File: src/rtl/pulpemu_uart_pkg.sv
// rtl/pulpemu_uart_pkg.sv - shared types and constants for the pulpemu UART receiver
package pulpemu_uart_pkg;

  localparam int UART_DATA_BITS = 8;

  typedef enum logic [2:0] {
    IDLE      = 3'd0,
    START     = 3'd1,
    DATA      = 3'd2,
    STOP      = 3'd3,
    WAIT_IDLE = 3'd4
  } rx_state_e;

endpackage

File: src/rtl/pulpemu_uart_fifo.sv
// rtl/pulpemu_uart_fifo.sv - first-word fall-through byte FIFO with occupancy count
module pulpemu_uart_fifo #(
  parameter int DEPTH = 16,
  parameter int WIDTH = 8
) (
  input  logic                     clk_i,
  input  logic                     rst_i,
  input  logic                     push_i,
  input  logic [WIDTH-1:0]         data_i,
  input  logic                     pop_i,
  output logic [WIDTH-1:0]         data_o,
  output logic                     full_o,
  output logic                     empty_o,
  output logic [$clog2(DEPTH):0]   count_o
);

  localparam int AW = $clog2(DEPTH);
  localparam logic [AW:0]   FULL_CNT = (AW+1)'(DEPTH);
  localparam logic [AW:0]   CNT_ONE  = (AW+1)'(1);
  localparam logic [AW-1:0] PTR_ONE  = AW'(1);

  logic [WIDTH-1:0] r_mem [DEPTH];
  logic [AW-1:0]    r_wptr;
  logic [AW-1:0]    r_rptr;
  logic [AW:0]      r_count;
  logic             w_pop;
  logic             w_push;

  assign empty_o = (r_count == '0);
  assign full_o  = (r_count == FULL_CNT);
  assign count_o = r_count;
  assign data_o  = empty_o ? '0 : r_mem[r_rptr];

  // A pop in the same cycle frees the slot, so a push into a full FIFO is still accepted.
  assign w_pop  = pop_i && !empty_o;
  assign w_push = push_i && (!full_o || w_pop);

  always_ff @(posedge clk_i) begin
    if (w_push) begin
      r_mem[r_wptr] <= data_i;
    end
  end

  always_ff @(posedge clk_i) begin
    if (rst_i) begin
      r_wptr  <= '0;
      r_rptr  <= '0;
      r_count <= '0;
    end else begin
      if (w_push) begin
        r_wptr <= r_wptr + PTR_ONE;
      end
      if (w_pop) begin
        r_rptr <= r_rptr + PTR_ONE;
      end
      case ({w_push, w_pop})
        2'b10:   r_count <= r_count + CNT_ONE;
        2'b01:   r_count <= r_count - CNT_ONE;
        default: r_count <= r_count;
      endcase
    end
  end

endmodule

File: src/rtl/pulpemu_uart_rx.sv
// rtl/pulpemu_uart_rx.sv - 8N1 UART receiver capturing chip console output into a byte FIFO
module pulpemu_uart_rx
  import pulpemu_uart_pkg::*;
#(
  parameter int BAUD_DIV   = 434,
  parameter int FIFO_DEPTH = 16
) (
  input  logic                          clk_i,
  input  logic                          rst_i,
  input  logic                          rx_i,
  output logic [7:0]                    data_o,
  output logic                          valid_o,
  input  logic                          ready_i,
  output logic [$clog2(FIFO_DEPTH):0]   count_o,
  output logic                          busy_o,
  output logic                          frame_err_o,
  output logic                          overrun_o,
  input  logic                          clr_err_i
);

  localparam int CW = $clog2(BAUD_DIV);
  localparam int BW = $clog2(UART_DATA_BITS);
  localparam logic [CW-1:0] HALF_M1  = CW'(BAUD_DIV / 2 - 1);
  localparam logic [CW-1:0] FULL_M1  = CW'(BAUD_DIV - 1);
  localparam logic [CW-1:0] CNT_ONE  = CW'(1);
  localparam logic [BW-1:0] LAST_BIT = BW'(UART_DATA_BITS - 1);
  localparam logic [BW-1:0] BIT_ONE  = BW'(1);

  logic [1:0]                r_sync;
  logic                      r_rxs_d;
  logic [2:0]                r_arm;
  rx_state_e                 r_state;
  logic [CW-1:0]             r_cnt;
  logic [BW-1:0]             r_bit_idx;
  logic [UART_DATA_BITS-1:0] r_shift;
  logic                      r_frame_err;
  logic                      r_overrun;

  logic w_rxs;
  logic w_tick;
  logic w_fall;
  logic w_push;
  logic w_pop;
  logic w_full;
  logic w_empty;
  logic w_stop_bad;

  assign w_rxs  = r_sync[1];
  assign w_tick = (r_cnt == '0);
  // Edges are ignored until the synchronizer and r_rxs_d hold real line samples, so a
  // line held low across reset release is not mistaken for a start bit.
  assign w_fall = r_arm[2] && r_rxs_d && !w_rxs;

  assign w_push     = (r_state == STOP) && w_tick && w_rxs;
  assign w_stop_bad = (r_state == STOP) && w_tick && !w_rxs;
  assign w_pop      = valid_o && ready_i;

  assign valid_o     = !w_empty;
  assign busy_o      = (r_state != IDLE);
  assign frame_err_o = r_frame_err;
  assign overrun_o   = r_overrun;

  always_ff @(posedge clk_i) begin
    if (rst_i) begin
      r_sync      <= 2'b11;
      r_rxs_d     <= 1'b1;
      r_arm       <= '0;
      r_state     <= IDLE;
      r_cnt       <= '0;
      r_bit_idx   <= '0;
      r_shift     <= '0;
      r_frame_err <= 1'b0;
      r_overrun   <= 1'b0;
    end else begin
      r_sync  <= {r_sync[0], rx_i};
      r_rxs_d <= w_rxs;
      r_arm   <= {r_arm[1:0], 1'b1};

      case (r_state)
        IDLE: begin
          if (w_fall) begin
            r_cnt   <= HALF_M1;
            r_state <= START;
          end
        end
        START: begin
          if (w_tick) begin
            r_cnt     <= FULL_M1;
            r_bit_idx <= '0;
            r_state   <= w_rxs ? IDLE : DATA;
          end else begin
            r_cnt <= r_cnt - CNT_ONE;
          end
        end
        DATA: begin
          if (w_tick) begin
            r_shift <= {w_rxs, r_shift[UART_DATA_BITS-1:1]};
            r_cnt   <= FULL_M1;
            if (r_bit_idx == LAST_BIT) begin
              r_state <= STOP;
            end else begin
              r_bit_idx <= r_bit_idx + BIT_ONE;
            end
          end else begin
            r_cnt <= r_cnt - CNT_ONE;
          end
        end
        STOP: begin
          if (w_tick) begin
            r_state <= w_rxs ? IDLE : WAIT_IDLE;
          end else begin
            r_cnt <= r_cnt - CNT_ONE;
          end
        end
        WAIT_IDLE: begin
          if (w_rxs) begin
            r_state <= IDLE;
          end
        end
        default: r_state <= IDLE;
      endcase

      if (w_stop_bad) begin
        r_frame_err <= 1'b1;
      end else if (clr_err_i) begin
        r_frame_err <= 1'b0;
      end

      if (w_push && w_full && !w_pop) begin
        r_overrun <= 1'b1;
      end else if (clr_err_i) begin
        r_overrun <= 1'b0;
      end
    end
  end

  pulpemu_uart_fifo #(
    .DEPTH (FIFO_DEPTH),
    .WIDTH (UART_DATA_BITS)
  ) u_fifo (
    .clk_i   (clk_i),
    .rst_i   (rst_i),
    .push_i  (w_push),
    .data_i  (r_shift),
    .pop_i   (w_pop),
    .data_o  (data_o),
    .full_o  (w_full),
    .empty_o (w_empty),
    .count_o (count_o)
  );

endmodule
File: config.mk
export PLATFORM = ihp-sg13g2
export DESIGN_NAME = pulpemu_uart_rx
export DESIGN_NICKNAME = d
export VERILOG_FILES = /design/src/rtl/pulpemu_uart_pkg.sv /design/src/rtl/pulpemu_uart_fifo.sv /design/src/rtl/pulpemu_uart_rx.sv
export SDC_FILE = /design/constraint.sdc
export NUM_CORES = 1
export LEC_CHECK = 0
export BUFFER_PORTS_ARGS = -buffer_cell sg13g2_buf_1
export CORE_MARGIN = 35
export CORE_UTILIZATION = 35
export CTS_CLUSTER_DIAMETER = 100
export DETAILED_ROUTE_END_ITERATION = 8
export PLACE_DENSITY = 0.63
export SLEW_MARGIN = 20
export SYNTH_ARGS = -nofsm -noshare
export SYNTH_HDL_FRONTEND = slang
export SYNTH_SLANG_ARGS = --single-unit
File: constraint.sdc
create_clock -name clk_i -period 2.2 [get_ports clk_i]
set_clock_uncertainty 0.05 [all_clocks]
set_input_delay 0.44 -clock clk_i [delete_from_list [all_inputs] [get_ports clk_i]]
set_output_delay 0.44 -clock clk_i [all_outputs]
set_load 0.05 [all_outputs]
# Word-level counts from Yosys, hierarchy flattened
# Memories as Yosys holds them, arrays and structs flattened. A register that Yosys moved wholly into a read port is not among the register bits.
# Index checks and enable logic that the tools add are counted.
# Widths: inputs -> output; s select.
[classes]
add_sub_neg = 6
n_mul = 0
n_div = 0
n_lt_le_gt_ge = 0
eq_ne = 16
n_shift = 0
n_mux = 27
bitwise_logic = 0
n_reduce_logical = 29
[op_table]
columns = ["cell", "n"]
rows = [
  ["$mux 3", 10],
  ["$mux 9", 3],
  ["$pmux 9 s3", 1],
  ["$ne 2x2->1 const B", 8],
  ["$pmux 3 s5", 1],
  ["$logic_and 1x1->1", 10],
  ["$pmux 5 s2", 1],
  ["$logic_not 9->1", 1],
  ["$sub 9x1->9 const B", 1],
  ["$add 4x1->4 const B", 2],
  ["$mux 4", 2],
  ["$mux 8", 1],
  ["$reduce_bool 2->1", 4],
  ["$eq 3x2->1 const B", 2],
  ["$eq 3x3->1 const B", 2],
  ["$mux 1", 6],
  ["$pmux 3 s2", 1],
  ["$reduce_and 6->1", 1],
  ["$reduce_bool 3->1", 2],
  ["$add 5x1->5 const B", 1],
  ["$eq 5x5->1 const B", 1],
  ["$logic_not 5->1", 1],
  ["$sub 5x1->5 const B", 1],
  ["$logic_not 1->1", 4],
  ["other kinds (11)", 11],
]
[totals]
ff_bits = 44
latch_bits = 0
ramBits = 128
romBits = 0
in_bits = 5
output_inout_bits = 17
wordCells = 92
memories = 1
[memory_table]
columns = ["name", "depth", "width", "read_ports", "rd_clocked_by_memory_dff", "write_ports", "line_no", "rtl"]
rows = [
  ["u_fifo.r_mem", 16, 8, 1, 1, 1, "pulpemu_uart_fifo.sv:22", "logic [WIDTH-1:0] r_mem [DEPTH];"],
]

# Logic depth before layout (Yosys ltp)
# Gate-level depths: netlist of run 1.
[logic_depth]
depth_word = 8
mapped_depth = 9
mapped_depth_nobuf = 5

# By module
# From an unflattened synthesis of run 1, not the netlist that was laid out.
[hier_totals]
cells_unflattened = 637
hier_area_um2 = 15435.0
[by_module_without_submodules]
columns = ["mod", "n_inst", "cells_each", "area_per_inst_um2", "seq_area_each_um2"]
rows = [
  ["pulpemu_uart_fifo", 1, 462, 12582.8, 7103.4],
  ["pulpemu_uart_rx", 1, 175, 2852.2, 1518.7],
]

# Worst setup path before layout of run 1
# Ideal clock, no wire load.
[synth_path]
path_kind = "reg2out"
startpoint = "register u_fifo.r_count[0], in the netlist u_fifo.count_o[0]"
endpoint = "output data_o[0]"
arrival_ns = 1.477
path_slack_ns = 0.233
stages_incl_launch_ff = 7
n_path_buf = 2
cell_sequence = "dfrbpq_1 buf_1 nor4_1 nand2_1 buf_1 nand2b_1 o21ai_1"
[synth_via]
elab_chain_len = 2
[synth_rtl]
columns = ["item", "line_no", "rtl"]
rows = [
  ["start, declared", "pulpemu_uart_fifo.sv:25", "logic [AW:0] r_count;"],
  ["start signal, assigned", "pulpemu_uart_fifo.sv:57", "2'b10: r_count <= r_count + CNT_ONE;"],
  ["start signal, assigned", "pulpemu_uart_fifo.sv:58", "2'b01: r_count <= r_count - CNT_ONE;"],
  ["start signal, assigned", "pulpemu_uart_fifo.sv:59", "default: r_count <= r_count;"],
  ["$logic_not 5->1", "pulpemu_uart_fifo.sv:29", "assign empty_o = (r_count == '0);"],
  ["$mux 8", "pulpemu_uart_fifo.sv:32", "assign data_o = empty_o ? '0 : r_mem[r_rptr];"],
  ["end, declared", "pulpemu_uart_rx.sv:11", "output logic [7:0] data_o,"],
]
# Every way passes these cells.

==> summary.txt, run 1 <==
Setup path
  • Bufs and invs on worst path: 3
  • Crit path DAT: 1.56 ns
  • Worst path cell trace: buf_4 > buf_2 > mux4_1 > mux4_1 > and2_1 > buf_8
  • Critical-path maximum fanout: 8
  • CP Capture Type: output port
  • Crit path max-delay family: buffers and inverters
  • R2r worst-path depth: 6
  • Crit-path slowest cell: dfrbpq_2
  • Worst path max stage delay: 0.25 ns
  • Crit path launch type: register
  • Critical path depth: 6
  • CP Data Required Time: 1.71 ns
  • CP dominant cell by count: mux4_1
  • WS Path Type: reg -> out

Timing
  • Final worst slack: 0.147 ns
  • Relative slew slack: 84.9%
  • Tmin final: 2.05 ns
  • Worst slew pin tran: 0.378 ns
  • RSZ-0062 raised after global routing: false
  • Final number of setup-violating endpoints: 0
  • Setup TNS: 0 ns
  • Hold Slack: 0.182 ns
  • Fmax: 0.487 GHz
  • Max Transition Viols Final: 0
  • Final Cycle Share: 93.3%
  • Final Hold Vio Count: 0
  • Max-fanout violation count: 1

Layout
  • Area growth, synth to finish: 20.1%
  • Ant. Diodes: 0
  • Final #Nets: 911
  • # fillers: 2472
  • Share of cells above drive strength 1: 8.04%
  • Fin area: 18400 sq um

GRT
  • First-pass GRT wire length: 39.1 mm
  • GR Util All Layers: 4.32%
  • Pin count of the biggest net entering global routing: 17
  • Initial antenna violation count: 0
  • Vias in the first global route: 5740
  • GR Overflow Total: 0

Synthesis
  • Synth cell types: 32
  • Top_reg_cell synth: dfrbpq_1
  • Post-synthesis mux area share: 25.1%
  • Area share of and/or/nand/nor cells after synthesis: 10.5%
  • Syn_area_per_cell: 23.2 sq um
  • Largest family of logic cells by synthesized area: multiplexers
  • Cells after Synth: 661
  • Xor and xnor fraction of the mapped netlist area: 0.946%
  • Complex-gate fraction of the synthesized area: 3.21%
  • Seq/Total Area, Yosys: 56.2%
  • Yosys reg bits: 176
  • Syn Std Cell Area: 15400 sq um
  • Synth warn: 1

Route
  • Vias/cell: 5.68
  • Total wire length: 25.0 mm
  • First drt pass iteration count: 4
  • # DRC: 0
  • Routed Antenna Nets: 0
  • Drt wl/cell: 27.2 microns
  • Via count: 5228
  • Initial DRC Count: 197

Placement
  • HPWL Detailed: 18.2 mm
  • Placed cell areas: 16800 sq um
  • Pre-CTS setup slack: 0.335 ns
  • Buffers on Ports: 21
  • Final GP Congestion: 0.465

CTS
  • CTS max path bufs: 3
  • H-tree levels: 5
  • CTS Buf Count: 49
  • Worst skew pair latency: 0.37 ns
  • CTS Root Cell: buf_8
  • Clk pin slew, worst setup/hold paths: 0.03 ns
  • CTS tree: done
  • Clock Sinks: 176

Power
  • Power after layout: 8.37 mW
  • Maximum vdd drop: 7.39 mV
  • PD cells: 454 nW/um^2
  • Leakage power: 1630 nW

Run
  • Max-cap viol count: 0

Die
  • Core Region: 42700 sq um
  • Die X: 279 microns
  • # Taps: 0
  • Height of the die: 279 microns
  • Area of the die: 78100 sq um
  • I/O Pins: 22
  • Initial Utilization: 35.9%
  • FP Rows: 54

Hold path
  • Hold/Removal Path Class: in -> reg
  • Worst hold stages: 2

Status
  • Violated checks: max-fanout violations
  • Outcome: finished, violations left
layer usage:
| metal | track usage, % | wire length [microns] | share of wire, % | vias up |
|---|---|---|---|---|
| Metal2 | 10.4 | 13500 | 54 | 2306 |
| Metal1 | - | - | - | 2871 |
| Metal3 | 7.18 | 11200 | 45 | 51 |
| Metal5 | 0 | 0 | 0 | - |
| Metal4 | 0 | 305 | 1.2 | 0 |
where the power goes:
group | total [mW] | internal, mW | switching, mW
sequential | 4.46 | 4.41 | 0.0577
combinational | 0.674 | 0.325 | 0.349
clock | 3.23 | 2.18 | 1.05
synthesized netlist by cell type (2+ instances only):
| cell | count | share of area (%) |
|---|---|---|
| a221oi_1 | 6 | 0.57 |
| nor4_1 | 9 | 0.64 |
| nand2b_1 | 14 | 0.83 |
| or4_1 | 4 | 0.38 |
| buf_2 | 8 | 0.47 |
| nand2_1 | 39 | 1.8 |
| mux4_1 | 37 | 9.2 |
| nand4_1 | 7 | 0.50 |
| xor2_1 | 3 | 0.28 |
| a21o_1 | 2 | 0.17 |
| nor3_2 | 4 | 0.43 |
| and2_1 | 13 | 0.77 |
| nand3_1 | 13 | 0.77 |
| buf_4 | 5 | 0.47 |
| a21oi_1 | 20 | 1.2 |
| and3_1 | 2 | 0.17 |
| o21ai_1 | 16 | 0.95 |
| or2_1 | 5 | 0.30 |
| nor2b_1 | 11 | 0.65 |
| buf_1 | 50 | 2.4 |
| mux2_1 | 135 | 16 |
| nor3_1 | 7 | 0.41 |
| a22oi_1 | 5 | 0.35 |
| xnor2_1 | 7 | 0.66 |
| nand3b_1 | 4 | 0.33 |
| inv_1 | 15 | 0.53 |
| nor4_2 | 5 | 0.71 |
| nor2_1 | 36 | 1.7 |
| dfrbpq_1 | 176 | 56 |
cells by family (layout without fill, tap and decap cells):
family,count (synthesis),count (layout)
xor gates and xnor gates,10,10
DFF,176,176
buffers and inverters,79,163
and+or+nand+nor,174,174
other,1,176
AOI/OAI and AO/OA,49,49
muxes,172,172
stage by stage:
step / utilization, % / instances
2_1_floorplan: - / 836
3_3_place_gp: 39.4 / 855
3_5_place_dp: 39.4 / 855
4_1_cts: 43.1 / 920
5_1_grt: 43.2 / 920
6_report: 43.2 / 920
area by class of cell:
class,count,area (sq um),share of cell area [%]
Timing Repair Buffer,83,735,3.99
Tie cell,176,1280,6.93
Clock buffer,49,1500,8.16
Sequential cell,176,8630,46.8
Clock inverter,16,87.1,0.472
Multi-Input combinational cell,405,6120,33.2
Inverter,15,81.6,0.443
cells in the final DEF, fill, tap and decap left out, types with 16 or more instances in the layout:
cell type	n
a21oi_1	20
buf_1	72
buf_16	16
buf_8	40
dfrbpq_1	173
inv_1	31
mux2_1	135
mux4_1	37
nand2_1	38
nor2_1	36
o21ai_1	16
tiehi	176
path summary, 6_finish.rpt:
kind                         startpoint                           end  slack [ns]
hold reg to reg     r_arm[1]$_SDFF_PP0_           r_arm[2]$_SDFF_PP0_        0.20
hold / removal                     rx_i          r_sync[0]$_SDFF_PP1_        0.18
setup / recovery               register                     data_o[4]        0.15
setup reg to reg  r_cnt[0]$_SDFFE_PP0P_  u_fifo.r_mem[9][3]$_DFFE_PP_        0.34
state kept, by name, summed over array words and instances (netlist names), named ones only:
signal,flops
u_fifo.r_rptr,4
u_fifo.count_o,5
u_fifo.r_mem,128
r_sync,2
r_rxs_d,1
frame_err_o,1
r_shift,8
u_fifo.r_wptr,4
overrun_o,1
r_state,3
r_arm,3
r_bit_idx,3
r_cnt,9
worst reg2reg max path, stage delays in order (launching register included):
cell      delay, ns
dfrbpq_1       0.22
or4_1          0.30
nor4_2         0.24
nand4_1        0.30
nor3_2         0.11
buf_1          0.29
mux2_1         0.23
what timing repair did:
action	4_1_cts	5_1_grt
pin swaps	0	0
resized for setup	1	7
setup buffers	0	0
endpoints found under the setup margin	1	8
hold buffers	0	0
Power figures use the tool's default switching activity.
==> inputs of run 2 (changes only) <==
--- a/config.mk
+++ b/config.mk
@@ -7,10 +7,9 @@
 export LEC_CHECK = 0
 export BUFFER_PORTS_ARGS = -buffer_cell sg13g2_buf_1
 export CORE_MARGIN = 35
-export CORE_UTILIZATION = 35
+export CORE_UTILIZATION = 33
 export CTS_CLUSTER_DIAMETER = 100
 export DETAILED_ROUTE_END_ITERATION = 8
-export PLACE_DENSITY = 0.63
 export SLEW_MARGIN = 20
 export SYNTH_ARGS = -nofsm -noshare
 export SYNTH_HDL_FRONTEND = slang
==> summary.txt, run 2 (synthesized netlist as in run 1, its figures left out) <==
Die
  • # Taps: 0
  • Area of the die: 81600 sq um
  • Core Region: 45600 sq um
  • Initial Utilization: 33.7%
  • Height of the die: 286 microns
  • I/O Pins: 22
  • Die X: 286 microns
  • FP Rows: 56

Layout
  • Commonest non-fill, non-tap cell in the layout: tiehi
  • Largest registers: u_fifo.r_mem: 128 flops, r_cnt: 9 flops, r_shift: 8 flops
  • Ant. Diodes: 0
  • Commonest non-fill, non-tap cells in the layout: tiehi (176), dfrbpq_1 (175), mux2_1 (135)
  • Fin area: 18400 sq um
  • Final #Nets: 907
  • Area growth, synth to finish: 20.0%
  • Fin util: 40.4%
  • Max reg flops: 128
  • # fillers: 2693
  • Most flops, register: u_fifo.r_mem
  • Share of cells above drive strength 1: 8.41%
  • Finished Layout Cells: 916

Setup path
  • Critical-path maximum fanout: 8
  • Crit-path slowest cell: dfrbpq_2
  • Crit path DAT: 1.61 ns
  • CP Data Required Time: 1.71 ns
  • Worst path max stage delay: 0.26 ns
  • CP Capture Type: output port
  • Crit path launch type: register
  • WS Path Type: reg -> out
  • Worst path cell trace: buf_8 > buf_1 > mux4_1 > mux2_1 > nand3_1 > o21ai_1 > buf_2

Timing
  • Max Transition Viols Final: 0
  • Final number of setup-violating endpoints: 0
  • Tmin final: 2.10 ns
  • Hold Slack: 0.188 ns
  • Final Hold Vio Count: 0
  • Fmax: 0.475 GHz
  • Final worst slack: 0.0960 ns
  • Setup TNS: 0 ns
  • Final Cycle Share: 95.6%
  • Relative slew slack: 76.5%
  • Max-fanout violation count: 1
  • Worst slew pin tran: 0.588 ns
  • RSZ-0062 raised after global routing: false

Power
  • Clock Power Share: 38.6%
  • Leakage power: 1810 nW
  • Combinational power share: 8.3%
  • Sw Share: 17.6%
  • Seq pwr share: 53.1%
  • PD cells: 456 nW/um^2
  • Power after layout: 8.40 mW
  • NetSw: 1.48 mW
  • Internal power: 6.91 mW
  • Maximum vdd drop: 4.58 mV

Placement
  • Post-Place Cells: 851
  • HPWL Detailed: 18.5 mm
  • Placed cell areas: 16800 sq um
  • Final GP Congestion: 0.470
  • Pre-CTS setup slack: 0.288 ns
  • Buffers on Ports: 21

Status
  • Violated checks: max-fanout violations
  • Outcome: finished, violations left

Route
  • Metal2 WL: 13.9 mm
  • Initial DRC Count: 244
  • # DRC: 0
  • Vias/cell: 5.83
  • Total wire length: 26.2 mm
  • Metal3 wire length: 11.9 mm
  • Routed Antenna Nets: 0
  • Metal4 WL: 429 microns
  • Drt wl/cell: 28.6 microns
  • First drt pass iteration count: 4
  • Via count: 5338

GRT
  • GR Util All Layers: 4.36%
  • Initial antenna violation count: 0
  • Vias in the first global route: 5764
  • GR Overflow Total: 0
  • First-pass GRT wire length: 40.5 mm
  • Pin count of the biggest net entering global routing: 17

CTS
  • CTS Root Cell: buf_8
  • Clk pin slew, worst setup/hold paths: 0.03 ns
  • Clock Sinks: 176
  • CTS max path bufs: 3
  • Setup Fix Bufs, Post-CTS: 0
  • CTS Buf Count: 49
  • Worst skew pair latency: 0.37 ns
  • H-tree levels: 5
  • CTS tree: done

Hold path
  • Hold/Removal Path Class: in -> reg

Run
  • Max-cap viol count: 0
==> run 2: cell count changes in the layout (fill, tap and decap cells not counted) <==
cell / previous run / this run
buf_4: 2 / 1
dfrbpq_1: 173 / 175
buf_8: 40 / 41
buf_1: 72 / 63
buf_2: 2 / 7
dfrbpq_2: 3 / 1
==> run 2: path summary, 6_finish.rpt <==
check,startpoint,to,slack (ns),cells after the start
worst max-delay path,register,data_o[6],0.1,7
worst min-delay path,rx_i,r_sync[0]$_SDFF_PP1_,0.19,2
worst max register to register,r_cnt[0]$_SDFFE_PP0P_,u_fifo.r_mem[9][4]$_DFFE_PP_,0.30,6
worst min register to register,r_arm[1]$_SDFF_PP0_,r_arm[2]$_SDFF_PP0_,0.21,1
==> run 2: power groups by stage <==
stage	logic (mW)	registers (mW)	clock network, mW
6_report	0.698	4.46	3.24
5_1_grt	0.749	4.47	3.42
4_1_cts	0.700	4.46	3.28
3_5_place_dp	0.690	4.50	0
3_3_place_gp	0.689	4.49	0
2_1_floorplan	0.515	4.50	0
==> run 2: critical path: cells and delay by family, from the launching register on <==
kind                   cells  cell delay [ns]
AO/OA/AOI/OAI              1             0.08
buffers and inverters      3             0.56
flip-flops                 1             0.26
multiplexers               2             0.26
AND/OR/NAND/NOR            1             0.08
==> run 2: layer usage <==
layer | part of all wire, % | up-vias | global-route usage (%)
Metal1 | - | 2857 | -
Metal2 | 53 | 2426 | 10.5
Metal3 | 45 | 55 | 7.22
Metal4 | 1.6 | 0 | 0.0105
Metal5 | 0 | - | 0
==> run 2: layout make-up <==
| class | instances | area [sq um] | area share, % |
|---|---|---|---|
| Clock buffer | 49 | 1500 | 8.17 |
| Timing Repair Buffer | 79 | 724 | 3.93 |
| Tie cell | 176 | 1280 | 6.93 |
| Multi-Input combinational cell | 405 | 6120 | 33.2 |
| Sequential cell | 176 | 8620 | 46.8 |
| Clock inverter | 16 | 87.1 | 0.473 |
| Inverter | 15 | 81.6 | 0.443 |
==> run 2: what timing repair did <==
action,CTS,global route
gates resized for setup,4,1
hold buffers,0,0
pin swaps,0,0
setup endpoints to repair,8,2
